==> src/rtl/lcd_pkg.sv <==
// Shared definitions for the LCD window-fill sequencer: panel opcodes,
// sequencer states and the setup-byte lookup.
package lcd_pkg;

  localparam int LCD_COORD_W = 9;

  localparam logic [7:0] CASET = 8'h2A;
  localparam logic [7:0] RASET = 8'h2B;
  localparam logic [7:0] RAMWR = 8'h2C;

  // Byte indices 0..10 are the window/command bytes; 11 marks the colour stream.
  localparam logic [3:0] SETUP_LAST = 4'd10;
  localparam logic [3:0] PIX_IDX    = 4'd11;

  typedef enum logic [1:0] {
    ST_IDLE  = 2'd0,
    ST_SETUP = 2'd1,
    ST_PIXEL = 2'd2,
    ST_WAIT  = 2'd3
  } lcd_state_e;

  // Returns {dc, data} for setup byte idx.
  function automatic logic [8:0] setup_byte(input logic [3:0] idx,
                                            input logic [15:0] xlo,
                                            input logic [15:0] xhi,
                                            input logic [15:0] ylo,
                                            input logic [15:0] yhi);
    logic [8:0] word;
    case (idx)
      4'd0:    word = {1'b0, CASET};
      4'd1:    word = {1'b1, xlo[15:8]};
      4'd2:    word = {1'b1, xlo[7:0]};
      4'd3:    word = {1'b1, xhi[15:8]};
      4'd4:    word = {1'b1, xhi[7:0]};
      4'd5:    word = {1'b0, RASET};
      4'd6:    word = {1'b1, ylo[15:8]};
      4'd7:    word = {1'b1, ylo[7:0]};
      4'd8:    word = {1'b1, yhi[15:8]};
      4'd9:    word = {1'b1, yhi[7:0]};
      4'd10:   word = {1'b0, RAMWR};
      default: word = 9'd0;
    endcase
    return word;
  endfunction

endpackage

==> src/rtl/lcd_pix_counter.sv <==
// Loadable down-counter of remaining pixels; stops at zero and flags it.
module lcd_pix_counter #(
  parameter int CNT_W = 19
) (
  input  logic             clk,
  input  logic             reset,
  input  logic             load,
  input  logic [CNT_W-1:0] load_val,
  input  logic             dec,
  output logic [CNT_W-1:0] count,
  output logic             zero
);

  always_ff @(posedge clk or posedge reset) begin
    if (reset) begin
      count <= '0;
    end else if (load) begin
      count <= load_val;
    end else if (dec && (count != '0)) begin
      count <= count - CNT_W'(1);
    end
  end

  assign zero = (count == '0);

endmodule

==> src/rtl/lcd_fill_seq.sv <==
// Streams a CASET/RASET/RAMWR window setup followed by a solid colour fill
// to an SPI byte master, one byte per start/done handshake.
module lcd_fill_seq
  import lcd_pkg::*;
#(
  parameter int COORD_W = LCD_COORD_W,
  parameter int CNT_W   = 2*COORD_W+1
) (
  input  logic               clk,
  input  logic               reset,
  input  logic               req_valid,
  output logic               req_ready,
  input  logic [COORD_W-1:0] x0,
  input  logic [COORD_W-1:0] x1,
  input  logic [COORD_W-1:0] y0,
  input  logic [COORD_W-1:0] y1,
  input  logic [15:0]        color,
  output logic               spi_start,
  output logic [7:0]         spi_data,
  output logic               spi_dc,
  input  logic               spi_done,
  output logic               busy,
  output logic               done
);

  lcd_state_e         state_reg;
  logic [COORD_W-1:0] xlo_reg, xhi_reg, ylo_reg, yhi_reg;
  logic [15:0]        color_reg;
  logic [3:0]         idx_reg;
  logic               pix_lo_reg;
  logic               done_reg;

  logic [COORD_W-1:0] xlo_in, xhi_in, ylo_in, yhi_in;
  logic [CNT_W-1:0]   span_x, span_y, pix_init, cnt_value;
  logic               accept, cnt_dec, cnt_zero;
  logic [8:0]         setup_word, tx_word;

  always_comb begin
    xlo_in = (x1 < x0) ? x1 : x0;
    xhi_in = (x1 < x0) ? x0 : x1;
    ylo_in = (y1 < y0) ? y1 : y0;
    yhi_in = (y1 < y0) ? y0 : y1;
  end

  // Counter holds pixels remaining after the current one, so zero marks the last.
  assign span_x   = CNT_W'(xhi_in) - CNT_W'(xlo_in) + CNT_W'(1);
  assign span_y   = CNT_W'(yhi_in) - CNT_W'(ylo_in) + CNT_W'(1);
  assign pix_init = span_x * span_y - CNT_W'(1);

  assign accept  = req_valid && (state_reg == ST_IDLE);
  assign cnt_dec = (state_reg == ST_WAIT) && spi_done && (idx_reg == PIX_IDX) && pix_lo_reg;

  lcd_pix_counter #(.CNT_W(CNT_W)) u_pix_counter (
    .clk      (clk),
    .reset    (reset),
    .load     (accept),
    .load_val (pix_init),
    .dec      (cnt_dec),
    .count    (cnt_value),
    .zero     (cnt_zero)
  );

  always_ff @(posedge clk or posedge reset) begin
    if (reset) begin
      state_reg  <= ST_IDLE;
      xlo_reg    <= '0;
      xhi_reg    <= '0;
      ylo_reg    <= '0;
      yhi_reg    <= '0;
      color_reg  <= '0;
      idx_reg    <= '0;
      pix_lo_reg <= 1'b0;
      done_reg   <= 1'b0;
    end else begin
      done_reg <= 1'b0;
      case (state_reg)
        ST_IDLE: begin
          if (accept) begin
            xlo_reg    <= xlo_in;
            xhi_reg    <= xhi_in;
            ylo_reg    <= ylo_in;
            yhi_reg    <= yhi_in;
            color_reg  <= color;
            idx_reg    <= '0;
            pix_lo_reg <= 1'b0;
            state_reg  <= ST_SETUP;
          end
        end
        ST_SETUP: state_reg <= ST_WAIT;
        ST_PIXEL: state_reg <= ST_WAIT;
        ST_WAIT: begin
          if (spi_done) begin
            if (idx_reg < SETUP_LAST) begin
              idx_reg   <= idx_reg + 4'd1;
              state_reg <= ST_SETUP;
            end else if (idx_reg == SETUP_LAST) begin
              idx_reg    <= PIX_IDX;
              pix_lo_reg <= 1'b0;
              state_reg  <= ST_PIXEL;
            end else if (!pix_lo_reg) begin
              pix_lo_reg <= 1'b1;
              state_reg  <= ST_PIXEL;
            end else if (cnt_zero) begin
              idx_reg    <= '0;
              pix_lo_reg <= 1'b0;
              done_reg   <= 1'b1;
              state_reg  <= ST_IDLE;
            end else begin
              pix_lo_reg <= 1'b0;
              state_reg  <= ST_PIXEL;
            end
          end
        end
        default: state_reg <= ST_IDLE;
      endcase
    end
  end

  // Byte is decoded from held registers, so it stays put through WAIT.
  assign setup_word = setup_byte(idx_reg, 16'(xlo_reg), 16'(xhi_reg),
                                 16'(ylo_reg), 16'(yhi_reg));

  always_comb begin
    tx_word = 9'd0;
    if (state_reg != ST_IDLE) begin
      if (idx_reg == PIX_IDX) begin
        tx_word = {1'b1, (pix_lo_reg ? color_reg[7:0] : color_reg[15:8])};
      end else begin
        tx_word = setup_word;
      end
    end
  end

  assign spi_dc    = tx_word[8];
  assign spi_data  = tx_word[7:0];
  assign spi_start = (state_reg == ST_SETUP) || (state_reg == ST_PIXEL);
  assign busy      = (state_reg != ST_IDLE);
  assign req_ready = (state_reg == ST_IDLE);
  assign done      = done_reg;

endmodule

==> config.mk <==
export PLATFORM = ihp-sg13g2
export DESIGN_NAME = lcd_fill_seq
export DESIGN_NICKNAME = d
export VERILOG_FILES = /design/src/rtl/lcd_pkg.sv /design/src/rtl/lcd_pix_counter.sv /design/src/rtl/lcd_fill_seq.sv
export SDC_FILE = /design/constraint.sdc
export NUM_CORES = 1
export LEC_CHECK = 0
export CAP_MARGIN = 15
export CORE_UTILIZATION = 55
export DETAILED_ROUTE_END_ITERATION = 6
export DONT_BUFFER_PORTS = 1
export GPL_TIMING_DRIVEN = 0
export PLACE_DENSITY = 0.71
export SLEW_MARGIN = 20
export SYNTH_ARGS = -nofsm -noshare
export SYNTH_HDL_FRONTEND = slang
export SYNTH_SLANG_ARGS = --single-unit
==> constraint.sdc <==
create_clock -name clk -period 5.7 [get_ports clk]
set_input_delay 0.855 -clock clk [delete_from_list [all_inputs] [get_ports clk]]
set_output_delay 0.855 -clock clk [all_outputs]
set_load 0.02 [all_outputs]
# Word-level counts from Yosys, hierarchy flattened
# Cells that the tools add are included.
[op_classes]
n_mux = 36
n_eq_ne = 19
order_cmp = 3
mul = 1
bitwise = 0
shifts = 0
reduce_logical = 18
div_mod_pow = 0
n_addsub = 7
[ops]
columns = ["operator", "n"]
rows = [
  ["$pmux 9 s11", 1],
  ["$mux 9", 6],
  ["$mux 19", 2],
  ["$sub 19x1->19 const B", 2],
  ["$mux 4", 6],
  ["$add 10x2->11 const B", 2],
  ["$sub 9x9->10", 2],
  ["$logic_not 19->1", 1],
  ["$mul 11x11->19", 1],
  ["$reduce_bool 19->1", 1],
  ["$lt 9x9->1", 2],
  ["$eq 4x3->1 const B", 4],
  ["$eq 4x4->1 const B", 4],
  ["$mux 2", 6],
  ["$mux 1", 11],
  ["$eq 4x2->1 const B", 2],
  ["$mux 8", 1],
  ["$ne 4x2->1 const B", 2],
  ["$pmux 4 s2", 1],
  ["$pmux 2 s3", 1],
  ["$reduce_bool 2->1", 3],
  ["$logic_and 1x1->1", 5],
  ["$reduce_and 5->1", 1],
  ["$add 4x1->4 const B", 1],
  ["other kinds (13)", 16],
]
[totals]
mem_bits_ro = 0
output_inout_bits = 13
memories = 0
mem_bits_rw = 0
regBits = 79
latch_bits = 0
wordCells = 94

# Depth between registers and ports, before layout
# Gate-level depths: netlist of run 1.
[logic_depth]
ltp_word = 7
depth_mapped = 39
depth_no_buf = 26

# By module
# From an unflattened synthesis of run 1, not the netlist that was laid out.
[hier_totals]
hier_cells = 1944
hier_area_um2 = 22819.7
[by_module_without_submodules]
columns = ["mod", "cells_per_inst", "seq_area_each_um2", "n_inst", "area_each_um2"]
rows = [
  ["lcd_fill_seq", 1817, 2939.3, 1, 20769.6],
  ["lcd_pix_counter", 127, 930.8, 1, 2050.0],
]

# Least setup slack after synthesis of run 1
# Ideal clock, no wire load.
[synth_timing]
path_type = "input to register"
start = "input y1[7]"
end = "register u_pix_counter.count[17]"
t_required_ps = 5574
setup_ps = 126
setup_slack_ps = 628
n_path_buf = 8
t_arrival_ps = 4946
cell_stages = 33
cell_sequence = "buf_8 nor2b_2 buf_8 a221oi_1 buf_2 nand3_1 buf_4 o21ai_1 buf_8 buf_8 mux2_1 a221oi_1 xor2_1 buf_16 nor2_2 xnor2_1 xor2_1 mux2_2 and4_1 nor4_2 xor2_1 xnor2_1 xnor2_1 a221oi_1 or4_1 buf_4 a21oi_2 o21ai_1 nand4_1 nand3_1 a221oi_1 xnor2_1 o21ai_1"
[synth_between]
elab_chain_len = 7
word_cells_on_any_way = 8
[synth_lines]
columns = ["item", "line", "source"]
rows = [
  ["start: declaration", "lcd_fill_seq.sv:16", "input logic [COORD_W-1:0] y1,"],
  ["$lt 9x9->1", "lcd_fill_seq.sv:41, lcd_fill_seq.sv:42", ""],
  ["$mux 9 (on tied branches)", "lcd_fill_seq.sv:42, lcd_fill_seq.sv:41", ""],
  ["$sub 9x9->10 (*)", "lcd_fill_seq.sv:47", "assign span_y = CNT_W'(yhi_in) - CNT_W'(ylo_in) + CNT_W'(1);"],
  ["$add 10x2->11 (*)", "lcd_fill_seq.sv:47", ""],
  ["$mul 11x11->19 (*)", "lcd_fill_seq.sv:48", "assign pix_init = span_x * span_y - CNT_W'(1);"],
  ["$sub 19x1->19 (*)", "lcd_fill_seq.sv:48", ""],
  ["$mux 19 (*)", "lcd_pix_counter.sv:17", "end else if (load) begin"],
  ["end signal: assignment", "lcd_pix_counter.sv:18", "count <= load_val;"],
  ["end signal: assignment", "lcd_pix_counter.sv:20", "count <= count - CNT_W'(1);"],
  ["end: declaration", "lcd_pix_counter.sv:10", "output logic [CNT_W-1:0] count,"],
]
# Every way passes the cells marked *; elsewhere a longest branch is shown, timed or not.
# A chain may end at the register's enable or synchronous reset.

# Worst setup path in the final report of run 1
[layout_timing]
start = "input y1[1]"
end = "register u_pix_counter.count[17]"
# The elaborated chain is that of the path after synthesis.

==> results.json, run 1 <==
{
  "outcome": "finished with violations",
  "violations": "max-fanout violations",
  "start_kind": "input pin",
  "fin_crit_ps": 5390,
  "fin_hold_ws_ps": 288,
  "grt_max_degree": 17,
  "port_buffers": 0,
  "n_antenna_cell": 0,
  "p_leak_uw": 1.20,
  "cts.clk_slew.worst_paths_ps": 30,
  "power_frac_comb_pct": 76.8,
  "worst_ep_required_time_ps": 5870,
  "drv_fanout": 1,
  "grt_usage_pct": 12.9,
  "finalCritPeriodShare_pct": 94.5,
  "synth_cell_types": 44,
  "num_rows": 55,
  "worst-path-buf-inv": 15,
  "ys_seq_area_share_pct": 15.9,
  "die_w_um": 245,
  "drive_above_1_share_pct": 13.7,
  "routed_wl_um": 61000,
  "fmax_mhz": 186,
  "final.setup.worst_slack_ps": 313,
  "vias_per_cell": 6.76,
  "cp_max_fo": 8,
  "clock_latency_ps": 290,
  "cp.arrival_ps": 5550,
  "syn_area_um2": 24300,
  "fin_worst_skew_ps": 5.11,
  "ir_worst_vdd_uv": 14400,
  "numCtsBuffers": 17,
  "cap_violations": 0,
  "final-hold-violation-count": 0,
  "finalMaxSlewViolations": 0,
  "powerDensity_nw_per_um2": 234,
  "gr-total-overflow": 0,
  "p_int_uw": 3340,
  "yosys.area.top_type": "dfrbpq_1",
  "p_total_uw": 6280,
  "grt_pass1_vias": 13800,
  "antenna_found_initial": 0,
  "slowest_stage": "xnor2_1",
  "coreArea_um2": 43600,
  "slew_headroom_pct": 84.5,
  "finalSetupViolCount": 0,
  "cp_slowest_stage_delay_ps": 250,
  "globalplace.congestion": 0.511,
  "pwr-share-seq_pct": 13.7,
  "synthCells": 2017,
  "critical_path_class": "input pin to flop",
  "largest_register_ffs": 19,
  "hold_class": "flop to flop",
  "clock_path_buffers": 2,
  "ant_nets": 0,
  "synthFlopType": "dfrbpq_1",
  "dp_slack_ps": -915,
  "grt_pass1_wl_um": 92800,
  "synth_top_area_share_pct": 15.9,
  "area_delta_synth_final_pct": 10.4,
  "crit_top_cell": "buf_8",
  "endpoint_kind": "flop",
  "cts_max_level": 4,
  "yosysWarnings": 1,
  "syn_nets": 2073,
  "p_clk_share_pct": 9.6,
  "cts_tree": "done",
  "p_switching_uw": 2940,
  "nNetsFinal": 2273,
  "clockRootBuffer": "buf_8",
  "initial_core_util_pct": 55.7,
  "taps": 0,
  "path_delay_family": "buffers and inverters",
  "drtIter0Drc": 1322,
  "p_sw_share_pct": 46.8,
  "dieHeight_um": 245,
  "post-route-drc-count": 0,
  "synth_area_leaders": "dfrbpq_1 16%, xnor2_1 7.8%, mux2_1 7.4%",
  "drt-wirelength-per-cell_um": 27.5,
  "dieArea_um2": 60100,
  "cts_sinks": 79,
  "vias": 15000,
  "final_common_cell": "buf_1",
  "holdBufCountCts": 0,
  "firstDrtPassIters": 4,
  "tightest_slew_ps": 388,
  "io-pin-count": 69,
  "synth_seq_cells": 79,
  "dp_hpwl_um": 49100,
  "final_cell_mix": "260 x buf_1, 190 x nand2_1, 181 x o21ai_1",
  "synth.avg_cell_area_um2": 12.0
}
power groups by stage:
stage | clock, µW | sequential [µW] | combinational [µW]
floorplan | 0 | 859 | 3490
global placement | 0 | 866 | 4390
detailed placement | 0 | 864 | 4520
CTS | 603 | 858 | 4630
global route | 624 | 862 | 5400
finish | 601 | 858 | 4820
layout make-up:
class	instances	area, µm²
multi-input combinational	1604	17000
fill	2466	16800
sequential	79	3870
buffer	270	3190
timing repair buffer	195	1680
clock buffer	17	749
inverter	50	279
clock inverter	1	5.44
synth_stat cells, types with 16 or more instances:
cell	instances
mux2_1	99
nor2_1	164
dfrbpq_1	79
buf_8	36
xnor2_1	131
nor4_1	21
buf_4	39
xor2_1	46
and2_1	39
a21o_1	44
nand2b_1	62
nand4_1	39
inv_1	48
buf_1	140
a221oi_1	49
buf_2	63
nor3_1	76
a22oi_1	58
nor2b_1	51
a21oi_1	130
nand3_1	74
or2_1	33
o21ai_1	181
and4_1	16
nand2_1	204
cell families after synthesis:
group	share of synthesized area (%)
AO/OA/AOI/OAI	19.9
XOR/XNOR	10.6
buffers and inverters	14.5
flip-flops	15.9
multiplexers	8.22
AND/OR/NAND/NOR	30.9
path summary, 6_finish.rpt:
kind                                                  endpoint                          startpoint  slack (ps)  cells after the start
max                        u_pix_counter.count[17]$_DFFE_PP0P_                               y1[1]         310                     40
min                                     yhi_reg[1]$_DFFE_PP0P_              yhi_reg[1]$_DFFE_PP0P_         290                      2
max reg2reg                 u_pix_counter.count[1]$_DFFE_PP0P_  u_pix_counter.count[0]$_DFFE_PP0P_        2770                     16
min reg2reg                             yhi_reg[1]$_DFFE_PP0P_              yhi_reg[1]$_DFFE_PP0P_         290                      2
max in group asynchronous               yhi_reg[6]$_DFFE_PP0P_                               reset        4000                      6
min in group asynchronous               idx_reg[0]$_DFFE_PP0P_                               reset         990                      3
worst register-to-register path, stage by stage (launching register included):
cell      delay, ps
dfrbpq_1        200
nor3_1          170
nor2b_1         170
nor2b_1         180
nor2b_1         190
nor2b_1         200
nand3b_1        170
nor4_1          260
nand2b_1        190
nor3_1          250
or2_1           140
buf_1           110
buf_1           100
buf_1           180
nor2_1           80
xnor2_1         100
o21ai_1          90
per-layer routing:
metal | vias up | routed length [µm] | track usage [%]
Metal5 | - | 142 | 0
Metal4 | 11 | 4600 | 0.562
Metal3 | 743 | 26400 | 19.6
Metal2 | 6870 | 29900 | 33.0
Metal1 | 7367 | - | -
stage by stage:
step | setup TNS (ps) | instances | instance area (µm²) | utilization [%]
after floorplan | 0 | 2017 | 24300 | -
after global placement | -693 | 2017 | 24300 | 55.7
after detailed placement | -5020 | 2104 | 24900 | 57.1
after CTS | 0 | 2143 | 25900 | 59.4
after global routing | -56.6 | 2216 | 26800 | 61.5
final | 0 | 2216 | 26800 | 61.5
what timing repair did:
action	CTS	global route
pin swaps	19	98
setup endpoints to repair	7	6
gates resized for setup	20	87
setup buffers	21	87
cloned	0	0
No activity file was read; power rests on OpenSTA's default activity.
==> run 2, diff against run 1 <==
--- a/config.mk
+++ b/config.mk
@@ -6,11 +6,11 @@
 export NUM_CORES = 1
 export LEC_CHECK = 0
 export CAP_MARGIN = 15
-export CORE_UTILIZATION = 55
+export CORE_UTILIZATION = 30
 export DETAILED_ROUTE_END_ITERATION = 6
 export DONT_BUFFER_PORTS = 1
 export GPL_TIMING_DRIVEN = 0
-export PLACE_DENSITY = 0.71
+export PLACE_DENSITY = 0.44
 export SLEW_MARGIN = 20
 export SYNTH_ARGS = -nofsm -noshare
 export SYNTH_HDL_FRONTEND = slang
==> results.json, run 2 (synthesized netlist as in run 1, its figures left out) <==
{
  "fillerInstances": 5424,
  "grt_usage_pct": 8.71,
  "largest_register_ffs": 19,
  "area_delta_synth_final_pct": 14.2,
  "die_w_um": 320,
  "design_area_um2": 27700,
  "path_delay_family": "buffers and inverters",
  "multi_input_area_um2": 17000,
  "clock_latency_ps": 220,
  "io-pin-count": 69,
  "crit_start": "y1[7]",
  "grt_max_degree": 17,
  "vias_per_cell": 6.45,
  "start_kind": "input pin",
  "cp_slowest_stage_delay_ps": 230,
  "cap_violations": 0,
  "finalMaxSlewViolations": 0,
  "seqCellArea_um2": 3870,
  "final_util_pct": 34.9,
  "clock_path_buffers": 2,
  "final_common_cell": "buf_1",
  "hold_end": "u_pix_counter.count[18]$_DFFE_PP0P_",
  "n_antenna_cell": 0,
  "antenna_found_initial": 0,
  "vias": 14700,
  "cts_tree": "done",
  "drt-wirelength-per-cell_um": 31.0,
  "globalplace.congestion": 0.462,
  "powerDensity_nw_per_um2": 243,
  "slew_headroom_pct": 83.9,
  "worst_ep_required_time_ps": 5790,
  "critical_path_class": "input pin to flop",
  "num_rows": 74,
  "rr_worst_depth": 16,
  "dieHeight_um": 320,
  "coreArea_um2": 79500,
  "cts.clk_slew.worst_paths_ps": 20,
  "worst-path-buf-inv": 12,
  "taps": 0,
  "violations": "max-fanout violations",
  "rsz0062_at_grt": "true",
  "firstDrtPassIters": 5,
  "finalSetupViolCount": 0,
  "cp.arrival_ps": 5620,
  "fmax_mhz": 181,
  "ir_worst_vdd_uv": 29800,
  "post-route-drc-count": 0,
  "endpoint_kind": "flop",
  "finalCritPeriodShare_pct": 97.1,
  "cts_max_level": 4,
  "port_buffers": 0,
  "reg2reg_to": "u_pix_counter.count[2]$_DFFE_PP0P_",
  "slowest_stage": "xnor2_1",
  "hold_class": "flop to flop",
  "final-hold-violation-count": 0,
  "numCtsBuffers": 17,
  "clockRootBuffer": "buf_16",
  "dpl_cell_area_um2": 24900,
  "grt_pass1_wl_um": 103000,
  "final_cell_mix": "302 x buf_1, 198 x nand2_1, 181 x o21ai_1",
  "dp_hpwl_um": 57200,
  "drv_fanout": 1,
  "r2r-start": "u_pix_counter.count[1]$_DFFE_PP0P_",
  "cp_max_fo": 8,
  "tightest_slew_ps": 404,
  "gr-total-overflow": 0,
  "drtIter0Drc": 762,
  "ant_nets": 0,
  "initial_core_util_pct": 30.6,
  "nNetsFinal": 2331,
  "holdPathStages": 2,
  "fin_crit_ps": 5530,
  "regToRegSetupSlack_ps": 2780,
  "drive_above_1_share_pct": 14.1,
  "routed_wl_um": 70500,
  "dieArea_um2": 102000,
  "fin_worst_skew_ps": 7.04,
  "tns_ps": 0,
  "cts_sinks": 79,
  "grt_pass1_vias": 14300,
  "hold_path_startpoint": "u_pix_counter.count[18]$_DFFE_PP0P_",
  "p_leak_uw": 3.37,
  "outcome": "finished with violations"
}
## run 2: cell count changes in the layout (fill, tap and decap cells not counted), moves of 4 or more
cell     previous run  this run
buf_1             260       302
buf_8              46        56
buf_16             21        30
nand2_1           190       198
nand2_2            21        13
mux2_1             99        95
mux2_2             10        14
## run 2: worst reg2reg max path: cells and delay by family, from the launching register on
kind                      cells  stage delay (ps)
and+or+nand+nor              11             1980
buffers and inverters         3              430
DFF                           1              190
xor gates and xnor gates      1              100
AOI/OAI and AO/OA             1               80
## run 2: layout make-up
type	count	area share (%)
multi-input combinational	1604	61.4
buffer	269	12.1
sequential	79	13.9
clock buffer	17	2.78
clock inverter	1	0.0196
inverter	50	1.06
timing repair buffer	254	8.74
## run 2: timing repair
item	in CTS	in global routing
resized for setup	77	87
pin swaps	52	96
setup endpoints to repair	9	6
hold buffers	0	0
setup buffers	71	98
## run 2: metal layers
metal   vias up  wire length [µm]  global-route usage (%)
Metal5        -                25                       0
Metal1     7452                 -                       -
Metal2     6833             35500                    20.5
Metal4        4              2620                   0.275
Metal3      384             32400                    14.6
## run 2: worst max-delay path by stage
stage | endpoint | slack (ps) | cells after the start
2_1_floorplan | u_pix_counter.count[17]$_DFFE_PP0P_ | 630 | 33
4_1_cts | u_pix_counter.count[17]$_DFFE_PP0P_ | 2 | 41
3_3_place_gp | u_pix_counter.count[17]$_DFFE_PP0P_ | -640 | 33
3_5_place_dp | u_pix_counter.count[17]$_DFFE_PP0P_ | -1290 | 36
6_report | u_pix_counter.count[17]$_DFFE_PP0P_ | 170 | 38
5_1_grt | u_pix_counter.count[17]$_DFFE_PP0P_ | -220 | 37
## run 2: report_power, final
group | switching, µW | internal [µW] | total [µW]
sequential | 23.4 | 838 | 861
combinational | 3060 | 2200 | 5270
clock | 185 | 430 | 618
total | 3270 | 3470 | 6740
## run 2: stage by stage
step / setup WS [ps] / hold slack, ps / power, µW / cells
global route: -215 / 315 / 7430 / 2274
global placement: -642 / 277 / 5720 / 2017
CTS: 1.98 / 288 / 6670 / 2192
detailed placement: -1290 / 279 / 5820 / 2103
floorplan: 628 / 263 / 4350 / 2017
finish: 166 / 291 / 6740 / 2274
==> run 3, diff against run 2 <==
--- a/config.mk
+++ b/config.mk
@@ -11,6 +11,7 @@
 export DONT_BUFFER_PORTS = 1
 export GPL_TIMING_DRIVEN = 0
 export PLACE_DENSITY = 0.44
+export RECOVER_POWER = 100
 export SLEW_MARGIN = 20
 export SYNTH_ARGS = -nofsm -noshare
 export SYNTH_HDL_FRONTEND = slang
==> results.json, run 3 (synthesized netlist as in run 1, its figures left out) <==
{
  "outcome": "finished with violations",
  "violations": "max-fanout violations",
  "cp_max_fo": 8,
  "grt_max_degree": 17,
  "start_kind": "input pin",
  "globalplace.congestion": 0.462,
  "vias": 14600,
  "worst_ep_required_time_ps": 5780,
  "num_rows": 74,
  "crit_top_cell": "buf_8",
  "drt-wirelength-per-cell_um": 31.0,
  "r2r-start": "u_pix_counter.count[1]$_DFFE_PP0P_",
  "n_antenna_cell": 0,
  "fin_worst_skew_ps": 6.38,
  "instances_no_fill": 2274,
  "critical_path_class": "input pin to flop",
  "area_delta_synth_final_pct": 14.1,
  "ant_nets": 0,
  "cp_slowest_stage_delay_ps": 280,
  "cts_tree": "done",
  "largest_register_ffs": 19,
  "cp.arrival_ps": 5630,
  "initial_core_util_pct": 30.6,
  "finalCritPeriodShare_pct": 97.3,
  "dr_wl_metal3_um": 32400,
  "wl_metal4_um": 2360,
  "drv_fanout": 1,
  "fin_crit_ps": 5550,
  "cts.clk_slew.worst_paths_ps": 20,
  "endpoint": "u_pix_counter.count[16]$_DFFE_PP0P_",
  "io-pin-count": 69,
  "holdBufCountCts": 0,
  "clockRootBuffer": "buf_16",
  "drive_above_1_share_pct": 14.0,
  "grt_pass1_wl_um": 103000,
  "final_util_pct": 34.9,
  "cts_sinks": 79,
  "hold_class": "flop to flop",
  "dieArea_um2": 102000,
  "vias_per_cell": 6.41,
  "wl_metal2_um": 35700,
  "numCtsBuffers": 17,
  "coreArea_um2": 79500,
  "grt_usage_pct": 8.71,
  "routed_wl_um": 70500,
  "nNetsFinal": 2331,
  "clock_path_buffers": 2,
  "placedCellCount": 2103,
  "slew_headroom_pct": 83.4,
  "cap_violations": 0,
  "die_w_um": 320,
  "grt_pass1_vias": 14300,
  "rsz0062_at_grt": "true",
  "powerDensity_nw_per_um2": 244,
  "ir_worst_vdd_uv": 30000,
  "fmax_mhz": 180,
  "dieHeight_um": 320,
  "dp_hpwl_um": 57200,
  "port_buffers": 0,
  "firstDrtPassIters": 4,
  "finalMaxSlewViolations": 0,
  "slowest_stage": "or4_1",
  "reg2reg_to": "u_pix_counter.count[2]$_DFFE_PP0P_",
  "gr-total-overflow": 0,
  "post-route-drc-count": 0,
  "finalSetupViolCount": 0,
  "antenna_found_initial": 0,
  "final_cell_mix": "304 x buf_1, 198 x nand2_1, 181 x o21ai_1",
  "clock_latency_ps": 220,
  "tightest_slew_ps": 417,
  "crit_start": "y1[1]",
  "regToRegSetupSlack_ps": 2780,
  "p_leak_uw": 3.37,
  "p_total_uw": 6760,
  "drtIter0Drc": 770,
  "rr_worst_depth": 16,
  "final-hold-violation-count": 0,
  "fillerInstances": 5427,
  "final_common_cell": "buf_1",
  "cts_max_level": 4,
  "taps": 0,
  "endpoint_kind": "flop"
}
## run 3: cell count changes in the layout (fill, tap and decap cells not counted)
| cell | previous run | this run |
|---|---|---|
| buf_1 | 302 | 304 |
| buf_8 | 56 | 54 |
## run 3: area by class of cell
| class | count | area [µm²] | share of cell area, % |
|---|---|---|---|
| Clock buffer | 17 | 771 | 2.78 |
| Buffer | 269 | 3310 | 11.9 |
| Clock inverter | 1 | 5.44 | 0.0196 |
| Sequential cell | 79 | 3870 | 14.0 |
| Multi-Input combinational cell | 1604 | 17000 | 61.5 |
| Timing Repair Buffer | 254 | 2430 | 8.75 |
| Inverter | 50 | 294 | 1.06 |
## run 3: critical path, delay by kind of cell
kind	cells	cell delay, ps
compound gates	11	1370
buf+inv	14	1490
xor+xnor	4	620
mux	2	310
simple gates	8	980
## run 3: worst min-delay path by stage
stage	slack, ps	to	cells past startpoint	start
after floorplan	260	xlo_reg[3]$_DFFE_PP0P_	2	xlo_reg[3]$_DFFE_PP0P_
after global placement	280	u_pix_counter.count[18]$_DFFE_PP0P_	2	u_pix_counter.count[18]$_DFFE_PP0P_
after detailed placement	280	u_pix_counter.count[18]$_DFFE_PP0P_	2	u_pix_counter.count[18]$_DFFE_PP0P_
after global routing	310	yhi_reg[8]$_DFFE_PP0P_	2	yhi_reg[8]$_DFFE_PP0P_
final	290	u_pix_counter.count[18]$_DFFE_PP0P_	2	u_pix_counter.count[18]$_DFFE_PP0P_
after CTS	290	u_pix_counter.count[18]$_DFFE_PP0P_	2	u_pix_counter.count[18]$_DFFE_PP0P_
## run 3: routing by layer
layer   up-vias  share of wire, %  GRT usage [%]
Metal1     7460                 -              -
Metal2     6788                51           20.5
Metal3      336                46           14.6
Metal4        2               3.4          0.275
Metal5        -             0.045              0
## run 3: per-stage QoR
stage	cell area [µm²]	setup slack, ps	setup TNS [ps]	hold slack [ps]
detailed placement	24900	-1290	-8750	279
finish	27700	154	0	291
global route	27700	-215	-378	315
global placement	24300	-642	-2990	277
floorplan	24300	628	0	263
CTS	26500	1.98	0	288
## run 3: where the power goes
| part | internal [µW] | total [µW] | switching (µW) |
|---|---|---|---|
| combinational | 2200 | 5280 | 3080 |
| clock | 430 | 618 | 185 |
| sequential | 838 | 861 | 23.3 |
## run 3: repair_timing
action,CTS,global route
setup endpoints to repair,9,6
gates resized for setup,77,87
pin swaps,52,96
setup buffers,71,98
